==> src/rtl/prog_sequencer_if.sv <==
// Handshake and report bundle between the program sequencer and its
// surroundings. The sequencer uses the master view; the testbench/top and
// core side use the slave view.
`timescale 1ns/1ps
interface prog_sequencer_if #(
  parameter int PW = 2,
  parameter int CW = 16
);
  logic          start;
  logic          abort;
  logic          core_done;
  logic          core_rst;
  logic [PW-1:0] prog_sel;
  logic          busy;
  logic          all_done;
  logic          rpt_valid;
  logic [PW-1:0] rpt_prog;
  logic [CW-1:0] rpt_cycles;
  logic          rpt_timeout;
  logic [PW:0]   fail_cnt;

  modport master (
    input  start, abort, core_done,
    output core_rst, prog_sel, busy, all_done,
           rpt_valid, rpt_prog, rpt_cycles, rpt_timeout, fail_cnt
  );

  modport slave (
    output start, abort, core_done,
    input  core_rst, prog_sel, busy, all_done,
           rpt_valid, rpt_prog, rpt_cycles, rpt_timeout, fail_cnt
  );
endinterface

==> src/rtl/prog_sequencer.sv <==
// Multi-program run controller: runs NPROG programs back-to-back on one
// core. Each program is selected, the core is held in reset for RST_CYC
// cycles, released, and timed until core_done or TIMEOUT; a one-cycle
// report is posted before moving to the next program.
`timescale 1ns/1ps
module prog_sequencer #(
  parameter int NPROG   = 3,
  parameter int PW      = 2,
  parameter int CW      = 16,
  parameter int TIMEOUT = 4096,
  parameter int RST_CYC = 2
) (
  input logic               clk,
  input logic               reset,
  prog_sequencer_if.master  bus
);

  localparam int HW = (RST_CYC > 1) ? $clog2(RST_CYC) : 1;

  typedef enum logic [1:0] {IDLE, HOLD, RUN, REPORT} state_t;

  state_t        state;
  logic [HW-1:0] hold_cnt;
  logic [CW-1:0] run_cnt;
  logic [CW-1:0] run_next;
  logic          last_prog;
  logic          fail_sat;

  // Cycle count including the current RUN cycle, and end-of-sequence detect.
  always_comb begin
    run_next  = run_cnt + 1'b1;
    last_prog = (bus.prog_sel == PW'(NPROG - 1));
    fail_sat  = (bus.fail_cnt == {(PW+1){1'b1}});
  end

  // Sequencer FSM; every output is a register updated here.
  always_ff @(posedge clk or negedge reset) begin
    if (!reset) begin
      state           <= IDLE;
      hold_cnt        <= '0;
      run_cnt         <= '0;
      bus.core_rst    <= 1'b1;
      bus.prog_sel    <= '0;
      bus.busy        <= 1'b0;
      bus.all_done    <= 1'b0;
      bus.rpt_valid   <= 1'b0;
      bus.rpt_prog    <= '0;
      bus.rpt_cycles  <= '0;
      bus.rpt_timeout <= 1'b0;
      bus.fail_cnt    <= '0;
    end else begin
      bus.rpt_valid <= 1'b0;
      case (state)
        IDLE: begin
          bus.core_rst <= 1'b1;
          bus.busy     <= 1'b0;
          if (bus.start) begin
            state        <= HOLD;
            bus.busy     <= 1'b1;
            bus.prog_sel <= '0;
            bus.all_done <= 1'b0;
            bus.fail_cnt <= '0;
            hold_cnt     <= '0;
          end
        end
        HOLD: begin
          if (bus.abort) begin
            state        <= IDLE;
            bus.core_rst <= 1'b1;
            bus.busy     <= 1'b0;
          end else if (hold_cnt == HW'(RST_CYC - 1)) begin
            state        <= RUN;
            bus.core_rst <= 1'b0;
            run_cnt      <= '0;
          end else begin
            hold_cnt <= hold_cnt + 1'b1;
          end
        end
        RUN: begin
          if (bus.abort) begin
            state        <= IDLE;
            bus.core_rst <= 1'b1;
            bus.busy     <= 1'b0;
          end else if (bus.core_done) begin
            state           <= REPORT;
            bus.core_rst    <= 1'b1;
            bus.rpt_valid   <= 1'b1;
            bus.rpt_prog    <= bus.prog_sel;
            bus.rpt_cycles  <= run_next;
            bus.rpt_timeout <= 1'b0;
          end else if (run_next == CW'(TIMEOUT)) begin
            state           <= REPORT;
            bus.core_rst    <= 1'b1;
            bus.rpt_valid   <= 1'b1;
            bus.rpt_prog    <= bus.prog_sel;
            bus.rpt_cycles  <= CW'(TIMEOUT);
            bus.rpt_timeout <= 1'b1;
            if (!fail_sat) begin
              bus.fail_cnt <= bus.fail_cnt + 1'b1;
            end
          end else begin
            run_cnt <= run_next;
          end
        end
        REPORT: begin
          bus.core_rst <= 1'b1;
          if (bus.abort) begin
            state    <= IDLE;
            bus.busy <= 1'b0;
          end else if (last_prog) begin
            state        <= IDLE;
            bus.busy     <= 1'b0;
            bus.all_done <= 1'b1;
          end else begin
            state        <= HOLD;
            bus.prog_sel <= bus.prog_sel + 1'b1;
            hold_cnt     <= '0;
          end
        end
        default: begin
          state        <= IDLE;
          bus.core_rst <= 1'b1;
          bus.busy     <= 1'b0;
        end
      endcase
    end
  end

endmodule

==> src/flat_wrapper.sv <==
// flat-port wrapper written by rule: the top's interface ports become plain ports
module prog_sequencer_flat 
#(
  parameter int NPROG   = 3,
  parameter int PW      = 2,
  parameter int CW      = 16,
  parameter int TIMEOUT = 4096,
  parameter int RST_CYC = 2
)
  (clk, reset, bus_start, bus_abort, bus_core_done, bus_core_rst, bus_prog_sel, bus_busy, bus_all_done, bus_rpt_valid, bus_rpt_prog, bus_rpt_cycles, bus_rpt_timeout, bus_fail_cnt);
  prog_sequencer_if #(.PW(PW), .CW(CW)) bus_i ();
  input logic clk;
  input logic reset;
  input wire logic [$bits(bus_i.start)-1:0] bus_start;
  input wire logic [$bits(bus_i.abort)-1:0] bus_abort;
  input wire logic [$bits(bus_i.core_done)-1:0] bus_core_done;
  output wire logic [$bits(bus_i.core_rst)-1:0] bus_core_rst;
  output wire logic [$bits(bus_i.prog_sel)-1:0] bus_prog_sel;
  output wire logic [$bits(bus_i.busy)-1:0] bus_busy;
  output wire logic [$bits(bus_i.all_done)-1:0] bus_all_done;
  output wire logic [$bits(bus_i.rpt_valid)-1:0] bus_rpt_valid;
  output wire logic [$bits(bus_i.rpt_prog)-1:0] bus_rpt_prog;
  output wire logic [$bits(bus_i.rpt_cycles)-1:0] bus_rpt_cycles;
  output wire logic [$bits(bus_i.rpt_timeout)-1:0] bus_rpt_timeout;
  output wire logic [$bits(bus_i.fail_cnt)-1:0] bus_fail_cnt;
  assign bus_i.start = bus_start;
  assign bus_i.abort = bus_abort;
  assign bus_i.core_done = bus_core_done;
  assign bus_core_rst = bus_i.core_rst;
  assign bus_prog_sel = bus_i.prog_sel;
  assign bus_busy = bus_i.busy;
  assign bus_all_done = bus_i.all_done;
  assign bus_rpt_valid = bus_i.rpt_valid;
  assign bus_rpt_prog = bus_i.rpt_prog;
  assign bus_rpt_cycles = bus_i.rpt_cycles;
  assign bus_rpt_timeout = bus_i.rpt_timeout;
  assign bus_fail_cnt = bus_i.fail_cnt;
  prog_sequencer #(.NPROG(NPROG), .PW(PW), .CW(CW), .TIMEOUT(TIMEOUT), .RST_CYC(RST_CYC)) u_core (.clk(clk), .reset(reset), .bus(bus_i));
endmodule
==> config.mk <==
export PLATFORM = asap7
export DESIGN_NAME = prog_sequencer_flat
export DESIGN_NICKNAME = d
export VERILOG_FILES = /design/src/rtl/prog_sequencer_if.sv /design/src/rtl/prog_sequencer.sv /design/src/flat_wrapper.sv
export SDC_FILE = /design/constraint.sdc
export NUM_CORES = 1
export LEC_CHECK = 0
export ABC_AREA = 1
export BUFFER_PORTS_ARGS = -buffer_cell BUFx2_ASAP7_75t_R
export CAP_MARGIN = 20
export CORE_MARGIN = 1
export CORE_UTILIZATION = 64
export CORNER = TC
export DETAILED_ROUTE_END_ITERATION = 12
export PLACE_DENSITY = 0.93
export SYNTH_ARGS = -nofsm -noshare
export SYNTH_HDL_FRONTEND = slang
export SYNTH_SLANG_ARGS = --single-unit
==> constraint.sdc <==
# times in ps, capacitances in fF
create_clock -name clk -period 910 [get_ports clk]
set_input_delay 45.5 -clock clk [delete_from_list [all_inputs] [get_ports clk]]
set_output_delay 45.5 -clock clk [all_outputs]
set_load 2 [all_outputs]
==> out/results.ini <==
[power_and_ir_drop]
p_leak_nw=33.06
switchingPower_mw=0.1438
p_clk_frac=0.100
sw_frac_of_total=0.4654
power_frac_comb=0.490
ir_drop_mv=1.522
internal_power_mw=0.1652
pwr-share-seq=0.411
power_density_mw_per_mm2=6082

[place]
gp_congestion=0.5759
hpwl_um=587.4
pre_cts_ws_ps=437.8
place_area_um2=50.10
place_inst=474
numPortBuffers=32

[layout]
num-fill-cells=362
layout_common_cells=INVx1, NAND2x1, DFFASRHQNx1, TIEHIx1, OAI21x1
n_antenna_cell=0
mostFrequentLayoutCell=INVx1
final_util=0.7545
layout-drive-gt1-share=0.1682
final-instance-count-excl-fill=482
layout-area-overhead-vs-synth_pct=12.93
final_area_um2=50.83
fin_nets=426

[detailed_routing]
via_per_inst=6.149
dr.pass1.iters=3
num_vias=2964
drc=0
finalWirelength_um=742
ant_nets=0
wl_per_cell_um=1.539
drtIter0Drc=35

[critical_path]
critPathRequiredTime_ps=949
slowest_delay_ps=95
critPathKind=flip-flop to flip-flop
start_kind=flip-flop
critPathMaxFanout=20
path_cells=NOR2x2, NAND2x2, NOR2x2, NAND2x1, INVx1, NOR3x1, NAND3x1, NOR2x2, NOR2x1, NOR2x1, NAND2x1, NAND2x1
end_kind=flip-flop
crit_slowest_cell=NOR2x1
crit_arrival_ps=519

[cts]
cts.repair.resized=0
cts-root-buf=BUFx2
tritoncts=done
clock-sinks=47
htreeDepth=2
cts_made_buffers=5
holdBufCountCts=0
clkTransAtPathRegs_ps=44
clock_path_buffers=2
insertion_delay_ps=57
post-cts-setup-buffers=0

[timing]
tightest_slew_ps=210.1
slew_headroom=0.3436
fin_skew_ps=6.322
fin_tns_setup_ps=0
clock.fmax_mhz=2080
drv_slew=0
fin_ws_ps=429.3
hold_viol=0
setup_viol=0
rsz0062_at_grt=no
min_period_ps=480.7
period_share=0.5282

[global_routing]
grt_pass1_wl_um=1232
grt_usage=0.08630
grt_pass1_vias=2728
gr-total-overflow=0
grt_max_degree=48

[yosys]
synthTopCellsByArea=DFFASRHQNx1, OAI21x1, NAND2x1
syn_avg_cell_area_um2=0.1301
synthCells=346
yosys_warnings=1
synth_cell_type_count=28
yosysSeqAreaShare=0.3959
yosysTopAreaCell=DFFASRHQNx1
synth_top_area_share=0.3959
yosys_register_bits=47
netlist_area_um2=45.01

[floorplan]
io_pins=33
num_rows=30
dieArea_um2=107.9
fp.dieH_um=10.39
initial_core_util=0.6682
core_um2=67.36
die_x_um=10.39

[hold_path]
hold_class=primary input to flip-flop

[status]
status=finished clean

[run]
drv_cap=0

==> worst max-delay path: cells and delay by family, from the launching register on <==
family | cells | cell delay (ps)
simple gates | 11 | 348
flops | 1 | 90
buf+inv | 1 | 18
==> synth_stat cells <==
cell / n
AND2x2: 12
AND3x1: 12
AND4x1: 1
AO21x1: 10
AO21x2: 1
AO31x2: 1
AO32x1: 3
AOI21x1: 9
AOI22x1: 1
BUFx2: 5
BUFx3: 2
BUFx4f: 1
BUFx6f: 3
DFFASRHQNx1: 47
INVx1: 63
INVx2: 1
NAND2x1: 56
NAND2x2: 2
NAND3x1: 11
NOR2x1: 39
NOR2x2: 4
NOR3x1: 2
OA21x2: 2
OAI21x1: 45
OR3x1: 5
TIEHIx1: 1
XNOR2x2: 1
XOR2x2: 6
==> flip-flops by register name, summed over array words and instances, names as in the netlist <==
name and cells:
u_core.bus.all_done 1, u_core.bus.fail_cnt 3, u_core.bus.core_rst 1, u_core.bus.busy 1
u_core.bus.rpt_cycles 16, u_core.run_cnt 16, u_core.state 2, u_core.bus.rpt_prog 2
u_core.bus.rpt_valid 1, u_core.hold_cnt 1, u_core.bus.rpt_timeout 1, u_core.bus.prog_sel 2
==> final cells by class <==
| type | count | area, um^2 | share of cell area |
|---|---|---|---|
| flip-flops and latches | 47 | 17.82 | 0.3505 |
| clock inverters | 2 | 0.1895 | 0.003729 |
| multi-input cells | 223 | 23.24 | 0.4573 |
| repair buffers | 33 | 2.420 | 0.04762 |
| tie cells | 47 | 2.056 | 0.04045 |
| well taps | 60 | 1.750 | 0.03442 |
| inverters | 64 | 2.814 | 0.05536 |
| clock buffers | 6 | 0.5395 | 0.01061 |
==> per-stage QoR <==
stage	power [mW]	hold WS (ps)
4_1_cts	0.3101	4.160
5_1_grt	0.3209	1.290
2_1_floorplan	0.2525	18.83
3_5_place_dp	0.2806	57.01
6_report	0.3091	5.047
3_3_place_gp	0.2780	56.66
==> power by group through the flow <==
stage          registers, mW  logic, mW  clock network, mW
5_1_grt                0.129      0.159             0.0329
3_5_place_dp           0.129      0.151                  0
2_1_floorplan          0.120      0.133                  0
3_3_place_gp           0.129      0.149                  0
6_report               0.127      0.151             0.0308
4_1_cts                0.127      0.152             0.0314
==> cell families after synthesis <==
logic type                count (synthesis)  synth area share
AOI/OAI and AO/OA                        72            0.1824
buffers and inverters                    75           0.08682
and+or+nand+nor                         144            0.3090
other                                     1         0.0009718
xor gates and xnor gates                  7           0.02494
DFF                                      47            0.3959
==> path summary, 6_finish.rpt <==
path / startpoint / endpoint / slack, ps / depth (start not counted)
worst max-delay path: u_core.run_cnt[0] / u_core.bus.rpt_prog[0] / 429 / 12
worst min-delay path: bus_start / u_core.bus.busy / 5 / 2
worst max register to register: u_core.run_cnt[0] / u_core.bus.rpt_prog[0] / 429 / 12
worst min register to register: u_core.bus.rpt_cycles[7] / u_core.bus.rpt_cycles[7] / 54 / 1
max in group asynchronous: reset / u_core.bus.core_rst / 804 / 1
min in group asynchronous: reset / u_core.bus.rpt_cycles[2] / 21 / 1
==> routing by layer <==
metal,up-vias,routed length [um],global-route usage
M5,0,18,0.01702
M4,24,68,0.02120
M3,166,387,0.1832
M7,-,0,0
M6,0,0,0
M1,1176,-,-
M2,1598,268,0.1959
No activity file was read; power rests on OpenSTA's default activity.
